<file path="config.mk">
export PLATFORM = ihp-sg13g2
export DESIGN_NAME = mult_pipe_flat
export DESIGN_NICKNAME = d
export VERILOG_FILES = /design/src/rtl/mult_pipe_pkg.sv /design/src/rtl/mult_pipe_if.sv /design/src/rtl/mult_pipe_stage.sv /design/src/rtl/mult_pipe.sv /design/src/flat_wrapper.sv
export SDC_FILE = /design/constraint.sdc
export NUM_CORES = 2
export LEC_CHECK = 0
export BUFFER_PORTS_ARGS = -buffer_cell sg13g2_buf_2
export CORE_MARGIN = 18
export CORE_UTILIZATION = 65
export DETAILED_ROUTE_END_ITERATION = 8
export PLACE_DENSITY_LB_ADDON = 0.2
export SLEW_MARGIN = 5
export SYNTH_ARGS = -nofsm -noshare
export SYNTH_HDL_FRONTEND = slang
export SYNTH_SLANG_ARGS = --single-unit
</file>
<file path="constraint.sdc">
create_clock -name clk -period 7.7 [get_ports clk]
set_clock_uncertainty 0.2 [all_clocks]
set_input_delay 0.385 -clock clk [delete_from_list [all_inputs] [get_ports clk]]
set_output_delay 0.385 -clock clk [all_outputs]
set_load 0.05 [all_outputs]
</file>
<file path="src/rtl/mult_pipe_pkg.sv">
// Shared types for the RV32M multiply unit: ALU function codes, pipe sideband packet,
// and the operand-signedness decode used at issue.
package mult_pipe_pkg;

    localparam int unsigned PREG_NUMBER = 64;
    localparam int unsigned PKT_DEST_W  = $clog2(PREG_NUMBER);

    typedef enum logic [4:0] {
        ALU_ADD,
        ALU_SUB,
        ALU_SLT,
        ALU_SLTU,
        ALU_AND,
        ALU_OR,
        ALU_XOR,
        ALU_SLL,
        ALU_SRL,
        ALU_SRA,
        ALU_MUL,
        ALU_MULH,
        ALU_MULHSU,
        ALU_MULHU
    } ALU_FUNC;

    typedef struct packed {
        logic                  valid;
        ALU_FUNC               func;
        logic [PKT_DEST_W-1:0] dest;
    } mult_pkt_t;

    // Returns {opa_signed, opb_signed}.
    function automatic logic [1:0] mult_signed(input ALU_FUNC func);
        case (func)
            ALU_MUL, ALU_MULH: return 2'b11;
            ALU_MULHSU:        return 2'b10;
            default:           return 2'b00;
        endcase
    endfunction

endpackage

</file>
<file path="src/rtl/mult_pipe_if.sv">
// Issue / completion bundle between the issue stage, CDB and the multiply unit.
interface mult_pipe_if #(
    parameter int unsigned XLEN      = 32,
    parameter int unsigned PREG_W    = $clog2(mult_pipe_pkg::PREG_NUMBER),
    parameter int unsigned BUF_DEPTH = 8
);
    import mult_pipe_pkg::*;

    logic                           execute_en_i;
    logic [XLEN-1:0]                opa;
    logic [XLEN-1:0]                opb;
    ALU_FUNC                        func;
    logic [PREG_W-1:0]              dest_reg_i;
    logic                           complete_en_i;
    logic                           branch_recover_i;
    logic                           ready_o;
    logic                           done_o;
    logic                           regfile_wr_en_o;
    logic [PREG_W-1:0]              dest_reg_o;
    logic [XLEN-1:0]                result_o;
    logic [$clog2(BUF_DEPTH+1)-1:0] occupancy_o;

    modport slave (
        input  execute_en_i, opa, opb, func, dest_reg_i, complete_en_i, branch_recover_i,
        output ready_o, done_o, regfile_wr_en_o, dest_reg_o, result_o, occupancy_o
    );

    modport master (
        output execute_en_i, opa, opb, func, dest_reg_i, complete_en_i, branch_recover_i,
        input  ready_o, done_o, regfile_wr_en_o, dest_reg_o, result_o, occupancy_o
    );

endinterface

</file>
<file path="src/rtl/mult_pipe_stage.sv">
// One multiplier pipeline stage: consumes CHUNK multiplier bits, accumulates the partial
// product and carries the op sideband alongside.
module mult_pipe_stage
    import mult_pipe_pkg::*;
#(
    parameter int unsigned WIDTH = 64,
    parameter int unsigned CHUNK = 16
) (
    input  logic             clk,
    input  logic             reset,
    input  logic             flush,
    input  mult_pkt_t        in_pkt,
    input  logic [WIDTH-1:0] in_prod,
    input  logic [WIDTH-1:0] in_mcand,
    input  logic [WIDTH-1:0] in_mplier,
    output mult_pkt_t        out_pkt,
    output logic [WIDTH-1:0] out_prod,
    output logic [WIDTH-1:0] out_mcand,
    output logic [WIDTH-1:0] out_mplier
);
    mult_pkt_t        pkt_q;
    logic [WIDTH-1:0] prod_q, mcand_q, mplier_q;
    logic [WIDTH-1:0] partial;

    // Product is taken modulo 2^WIDTH, which is exact for the sign-extended operands.
    assign partial = in_mcand * WIDTH'(in_mplier[CHUNK-1:0]);

    always_ff @(posedge clk or negedge reset) begin
        if (!reset) begin
            pkt_q    <= '0;
            prod_q   <= '0;
            mcand_q  <= '0;
            mplier_q <= '0;
        end else begin
            pkt_q       <= in_pkt;
            pkt_q.valid <= in_pkt.valid && !flush;
            prod_q      <= in_prod + partial;
            mcand_q     <= in_mcand << CHUNK;
            mplier_q    <= in_mplier >> CHUNK;
        end
    end

    assign out_pkt    = pkt_q;
    assign out_prod   = prod_q;
    assign out_mcand  = mcand_q;
    assign out_mplier = mplier_q;

endmodule

</file>
<file path="src/rtl/mult_pipe.sv">
// Pipelined RV32M multiply unit with credit-based issue and an in-order result buffer
// that drains on CDB grant and is cleared on branch recovery.
module mult_pipe
    import mult_pipe_pkg::*;
#(
    parameter int unsigned XLEN      = 32,
    parameter int unsigned NUM_STAGE = 4,
    parameter int unsigned PREG_W    = $clog2(PREG_NUMBER),
    parameter int unsigned BUF_DEPTH = 8
) (
    input  logic       clk,
    input  logic       reset,
    mult_pipe_if.slave bus
);
    localparam int unsigned PW    = 2 * XLEN;
    localparam int unsigned CHUNK = PW / NUM_STAGE;
    localparam int unsigned PTR_W = (BUF_DEPTH > 1) ? $clog2(BUF_DEPTH) : 1;
    localparam int unsigned CNT_W = $clog2(BUF_DEPTH + 1);

    typedef struct packed {
        logic [PREG_W-1:0] dest;
        logic [XLEN-1:0]   result;
    } entry_t;

    logic            accept, push, pop, ready, done;
    logic            a_signed, b_signed;
    mult_pkt_t       pkt    [NUM_STAGE+1];
    logic [PW-1:0]   prod   [NUM_STAGE+1];
    logic [PW-1:0]   mcand  [NUM_STAGE+1];
    logic [PW-1:0]   mplier [NUM_STAGE+1];
    entry_t          wr_entry;
    entry_t          mem_q  [BUF_DEPTH];
    logic [PTR_W-1:0] wr_ptr_q, wr_ptr_d, rd_ptr_q, rd_ptr_d;
    logic [CNT_W-1:0] fifo_cnt_q, fifo_cnt_d, credit_q, credit_d;

    // Credits cover in-flight ops too, so the buffer never overflows and the pipe never stalls.
    assign ready  = credit_q < CNT_W'(BUF_DEPTH);
    assign done   = fifo_cnt_q != '0;
    assign accept = bus.execute_en_i && ready && !bus.branch_recover_i;
    assign pop    = bus.complete_en_i && done && !bus.branch_recover_i;
    assign push   = pkt[NUM_STAGE].valid && !bus.branch_recover_i;

    assign {a_signed, b_signed} = mult_signed(bus.func);
    assign pkt[0]    = '{valid: accept, func: bus.func, dest: bus.dest_reg_i};
    assign prod[0]   = '0;
    assign mcand[0]  = {{XLEN{a_signed & bus.opa[XLEN-1]}}, bus.opa};
    assign mplier[0] = {{XLEN{b_signed & bus.opb[XLEN-1]}}, bus.opb};

    for (genvar s = 0; s < NUM_STAGE; s++) begin : g_stage
        mult_pipe_stage #(
            .WIDTH (PW),
            .CHUNK (CHUNK)
        ) u_stage (
            .clk        (clk),
            .reset      (reset),
            .flush      (bus.branch_recover_i),
            .in_pkt     (pkt[s]),
            .in_prod    (prod[s]),
            .in_mcand   (mcand[s]),
            .in_mplier  (mplier[s]),
            .out_pkt    (pkt[s+1]),
            .out_prod   (prod[s+1]),
            .out_mcand  (mcand[s+1]),
            .out_mplier (mplier[s+1])
        );
    end

    always_comb begin
        wr_entry.dest = pkt[NUM_STAGE].dest;
        case (pkt[NUM_STAGE].func)
            ALU_MUL:                      wr_entry.result = prod[NUM_STAGE][XLEN-1:0];
            ALU_MULH, ALU_MULHSU, ALU_MULHU: wr_entry.result = prod[NUM_STAGE][PW-1:XLEN];
            default:                      wr_entry.result = XLEN'(32'hfacebeec);
        endcase
    end

    always_comb begin
        wr_ptr_d   = wr_ptr_q;
        rd_ptr_d   = rd_ptr_q;
        fifo_cnt_d = fifo_cnt_q;
        credit_d   = credit_q;
        if (push) wr_ptr_d = (wr_ptr_q == PTR_W'(BUF_DEPTH - 1)) ? '0 : wr_ptr_q + 1'b1;
        if (pop)  rd_ptr_d = (rd_ptr_q == PTR_W'(BUF_DEPTH - 1)) ? '0 : rd_ptr_q + 1'b1;
        case ({push, pop})
            2'b10:   fifo_cnt_d = fifo_cnt_q + 1'b1;
            2'b01:   fifo_cnt_d = fifo_cnt_q - 1'b1;
            default: fifo_cnt_d = fifo_cnt_q;
        endcase
        case ({accept, pop})
            2'b10:   credit_d = credit_q + 1'b1;
            2'b01:   credit_d = credit_q - 1'b1;
            default: credit_d = credit_q;
        endcase
        if (bus.branch_recover_i) begin
            wr_ptr_d   = '0;
            rd_ptr_d   = '0;
            fifo_cnt_d = '0;
            credit_d   = '0;
        end
    end

    always_ff @(posedge clk or negedge reset) begin
        if (!reset) begin
            wr_ptr_q   <= '0;
            rd_ptr_q   <= '0;
            fifo_cnt_q <= '0;
            credit_q   <= '0;
            for (int unsigned i = 0; i < BUF_DEPTH; i++) mem_q[i] <= '0;
        end else begin
            wr_ptr_q   <= wr_ptr_d;
            rd_ptr_q   <= rd_ptr_d;
            fifo_cnt_q <= fifo_cnt_d;
            credit_q   <= credit_d;
            if (push) mem_q[wr_ptr_q] <= wr_entry;
        end
    end

    assign bus.ready_o         = ready;
    assign bus.done_o          = done;
    assign bus.regfile_wr_en_o = pop;
    assign bus.dest_reg_o      = mem_q[rd_ptr_q].dest;
    assign bus.result_o        = mem_q[rd_ptr_q].result;
    assign bus.occupancy_o     = credit_q;

endmodule

</file>
<file path="src/flat_wrapper.sv">
// flat-port wrapper written by rule: the top's interface ports become plain ports
module mult_pipe_flat import mult_pipe_pkg::*;
#(
    parameter int unsigned XLEN      = 32,
    parameter int unsigned NUM_STAGE = 4,
    parameter int unsigned PREG_W    = $clog2(PREG_NUMBER),
    parameter int unsigned BUF_DEPTH = 8
)
  (clk, reset, bus_execute_en_i, bus_opa, bus_opb, bus_func, bus_dest_reg_i, bus_complete_en_i, bus_branch_recover_i, bus_ready_o, bus_done_o, bus_regfile_wr_en_o, bus_dest_reg_o, bus_result_o, bus_occupancy_o);
  mult_pipe_if #(.XLEN(XLEN), .PREG_W(PREG_W), .BUF_DEPTH(BUF_DEPTH)) bus_i ();
  input  logic clk;
  input  logic reset;
  input wire logic [$bits(bus_i.execute_en_i)-1:0] bus_execute_en_i;
  input wire logic [$bits(bus_i.opa)-1:0] bus_opa;
  input wire logic [$bits(bus_i.opb)-1:0] bus_opb;
  input wire logic [$bits(bus_i.func)-1:0] bus_func;
  input wire logic [$bits(bus_i.dest_reg_i)-1:0] bus_dest_reg_i;
  input wire logic [$bits(bus_i.complete_en_i)-1:0] bus_complete_en_i;
  input wire logic [$bits(bus_i.branch_recover_i)-1:0] bus_branch_recover_i;
  output wire logic [$bits(bus_i.ready_o)-1:0] bus_ready_o;
  output wire logic [$bits(bus_i.done_o)-1:0] bus_done_o;
  output wire logic [$bits(bus_i.regfile_wr_en_o)-1:0] bus_regfile_wr_en_o;
  output wire logic [$bits(bus_i.dest_reg_o)-1:0] bus_dest_reg_o;
  output wire logic [$bits(bus_i.result_o)-1:0] bus_result_o;
  output wire logic [$bits(bus_i.occupancy_o)-1:0] bus_occupancy_o;
  assign bus_i.execute_en_i = bus_execute_en_i;
  assign bus_i.opa = bus_opa;
  assign bus_i.opb = bus_opb;
  assign bus_i.func = bus_func;
  assign bus_i.dest_reg_i = bus_dest_reg_i;
  assign bus_i.complete_en_i = bus_complete_en_i;
  assign bus_i.branch_recover_i = bus_branch_recover_i;
  assign bus_ready_o = bus_i.ready_o;
  assign bus_done_o = bus_i.done_o;
  assign bus_regfile_wr_en_o = bus_i.regfile_wr_en_o;
  assign bus_dest_reg_o = bus_i.dest_reg_o;
  assign bus_result_o = bus_i.result_o;
  assign bus_occupancy_o = bus_i.occupancy_o;
  mult_pipe #(.XLEN(XLEN), .NUM_STAGE(NUM_STAGE), .PREG_W(PREG_W), .BUF_DEPTH(BUF_DEPTH)) u_core (.clk(clk), .reset(reset), .bus(bus_i));
endmodule
</file>
==> flow_summary.json <==
{
  "start_util": 0.657,
  "cp_max_fo": 8,
  "post_synth_num_cell_types": 40,
  "seqCellArea_um2": 34700,
  "max_freq_mhz": 137,
  "worst_slew_pin_slew_ps": 1460,
  "finalCritPeriodShare": 0.949,
  "cts_sinks": 708,
  "htree_levels": 4,
  "fin_hold_ws_ps": -4.88,
  "drc_errors": 0,
  "ys_seq_area_frac": 0.217,
  "violations": "hold timing, fanout limit",
  "synth-seq-cells": 708,
  "setup_viol": 0,
  "drtIter0Drc": 6765,
  "die_w_um": 532,
  "grt_max_degree": 17,
  "start_kind": "flip-flop",
  "num_rows": 130,
  "dp_hpwl_um": 289000,
  "max_cap_viol_count": 0,
  "yosys_warnings": 1,
  "core_um2": 243000,
  "finalHoldViolCount": 9,
  "slowest_stage": "dfrbpq_1",
  "synth_most_common_cell": "nand2_1",
  "grt_pass1_vias": 78583,
  "cp.arrival_ps": 7340,
  "max_stage_delay_ps": 340,
  "drive_gt1_frac": 0.0240,
  "synth_flop_cell": "dfrbpq_1",
  "nFillCells": 12431,
  "n_tap_cell": 0,
  "clk_path_buf_depth": 3,
  "relSlewSlack": 0.419,
  "crit_type": "reg2reg",
  "syn_to_final_growth_pct": 0.918,
  "die_area_um2": 283000,
  "synth_common_cells": "2069 x nand2_1, 1932 x xnor2_1, 1320 x o21ai_1",
  "dr.pass1.iters": 6,
  "top_level_ports": 125,
  "setup_ws_ps": 396,
  "finalSetupTns_ps": 0,
  "tritoncts.num_buffers": 106,
  "end_kind": "flip-flop",
  "vias_per_cell": 6.70,
  "ys_top_cells_by_area": "dfrbpq_1 22%, xnor2_1 18%, nand2_1 9.4%",
  "place_ws_ps": 396,
  "clk_pin_slew_worst_paths_ps": 30,
  "grt_overflow": 0,
  "yosys.area.top_type": "dfrbpq_1",
  "synthesis.area_um2": 160000,
  "crit_top_cell": "o21ai_1",
  "grt_usage": 0.154,
  "min_period_ps": 7300,
  "antenna_found_initial": 12,
  "required_ps": 7730,
  "synth_top_area_share": 0.217,
  "port_buffers": 124,
  "routed_wl_um": 352000,
  "syn_nets": 13168,
  "hp-class": "reg2reg",
  "synthCells": 13088,
  "fp.dieH_um": 532,
  "drv_fanout": 1,
  "clk_latency_ps": 370,
  "cts_tree": "built",
  "wl_per_cell_um": 27.5,
  "syn_area_per_cell_um2": 12.2,
  "nNetsFinal": 12861,
  "vias": 85720,
  "grt_setup_unrepaired": "true",
  "status": "finished with violations",
  "cts-root-buf": "buf_16",
  "gp_congestion": 0.526,
  "ant_nets": 0,
  "final_util": 0.663,
  "slew_violations": 0,
  "grt_pass1_wl_um": 536000,
  "multiInputGateArea_um2": 111000
}
==> logic make-up (layout without fill, tap and decap cells) <==
logic type             count (synthesis)  after routing  share of synthesized area
AND/OR/NAND/NOR                     5035           5035                      0.258
other                                  0              7                          0
flip-flops                           708            708                      0.217
multiplexers                         210            210                     0.0333
XOR/XNOR                            2535           2535                      0.230
AO/OA/AOI/OAI                       2778           2778                      0.170
buffers and inverters               1822           1522                     0.0908
==> state kept, by name, indices dropped and copies added, names as in the netlist <==
| register | cells |
|---|---|
| u_core.g_stage.u_stage.out_pkt | 48 |
| u_core.g_stage.u_stage.out_prod | 242 |
| u_core.fifo_cnt_q | 4 |
| u_core.wr_ptr_q | 3 |
| u_core.rd_ptr_q | 3 |
| u_core.bus.occupancy_o | 4 |
| u_core.mem_q | 304 |
| u_core.g_stage.u_stage.out_mplier | 19 |
| u_core.g_stage.u_stage.out_mcand | 81 |
==> layout by cell type, fill, tap and decap left out, types with 96 or more instances in the layout <==
cell type	n
xor2_1	603
xnor2_1	1932
nor2b_1	209
a221oi_1	116
a21oi_1	840
nand4_1	118
mux2_1	134
buf_2	141
nor2_1	988
dfrbpq_1	707
o21ai_1	1320
dlygate4sd3_1	96
and2_1	415
buf_1	831
buf_16	113
a21o_1	252
nand2b_1	270
a22oi_1	228
or2_1	355
nor3_1	146
nand3_1	213
inv_1	337
nand2_1	2069
==> path summary, 6_finish.rpt <==
path | startpoint | end | slack [ps] | cells past startpoint
max | u_core.g_stage[0].u_stage.out_mcand[20]$_DFF_PN0_ | u_core.g_stage[1].u_stage.out_prod[62]$_DFF_PN0_ | 400 | 44
min reg2reg | u_core.g_stage[2].u_stage.out_prod[3]$_DFF_PN0_ | u_core.g_stage[3].u_stage.out_prod[3]$_DFF_PN0_ | -5 | 0
min | u_core.g_stage[2].u_stage.out_prod[3]$_DFF_PN0_ | u_core.g_stage[3].u_stage.out_prod[3]$_DFF_PN0_ | -5 | 0
min in group asynchronous | reset | u_core.g_stage[3].u_stage.out_prod[14]$_DFF_PN0_ | 120 | 1
max reg2reg | u_core.g_stage[0].u_stage.out_mcand[20]$_DFF_PN0_ | u_core.g_stage[1].u_stage.out_prod[62]$_DFF_PN0_ | 400 | 44
max in group asynchronous | reset | u_core.mem_q[269]$_DFFE_PN0P_ | 5070 | 9
==> metal layers <==
layer,up-vias,global-route usage,wire length (um),part of all wire
Metal1,42411,-,-,-
Metal2,39107,0.387,174000,0.49
Metal3,4131,0.231,145000,0.41
Metal4,71,0.0150,32500,0.092
Metal5,-,0,1080,0.0031
==> cell type report <==
type,count,share of cell area
flip-flops and latches,708,0.215
repair buffers,1070,0.0553
clock inverters,1,0.0000337
clock buffers,114,0.0319
multi-input cells,10558,0.686
diodes,7,0.000236
inverters,337,0.0114
==> worst max-delay path: cells and delay by family (launching register included) <==
family,cells,cell delay [ps]
flip-flops,1,340
AND/OR/NAND/NOR,12,1730
XOR/XNOR,6,1020
AO/OA/AOI/OAI,20,2870
buffers and inverters,6,1020
==> what timing repair did <==
| item | in CTS | in global routing |
|---|---|---|
| setup buffers | 0 | 40 |
| gates resized for setup | 0 | 7 |
| setup endpoints to repair | 0 | 13 |
| hold buffers | 93 | 3 |
| hold endpoints to repair | 94 | 3 |
==> stage by stage <==
stage	cell area (um2)	std cells	hold WS, ps
2_1_floorplan	160000	13088	-16.4
3_3_place_gp	154000	12537	-15.9
4_1_cts	161000	12745	0.0639
3_5_place_dp	154000	12537	-15.8
5_1_grt	161000	12788	1.03
6_report	161000	12795	-4.88
Power is left out: the tool's default activity adds up to more than one toggle a clock period on the data nets, which glitch-free logic cannot reach.
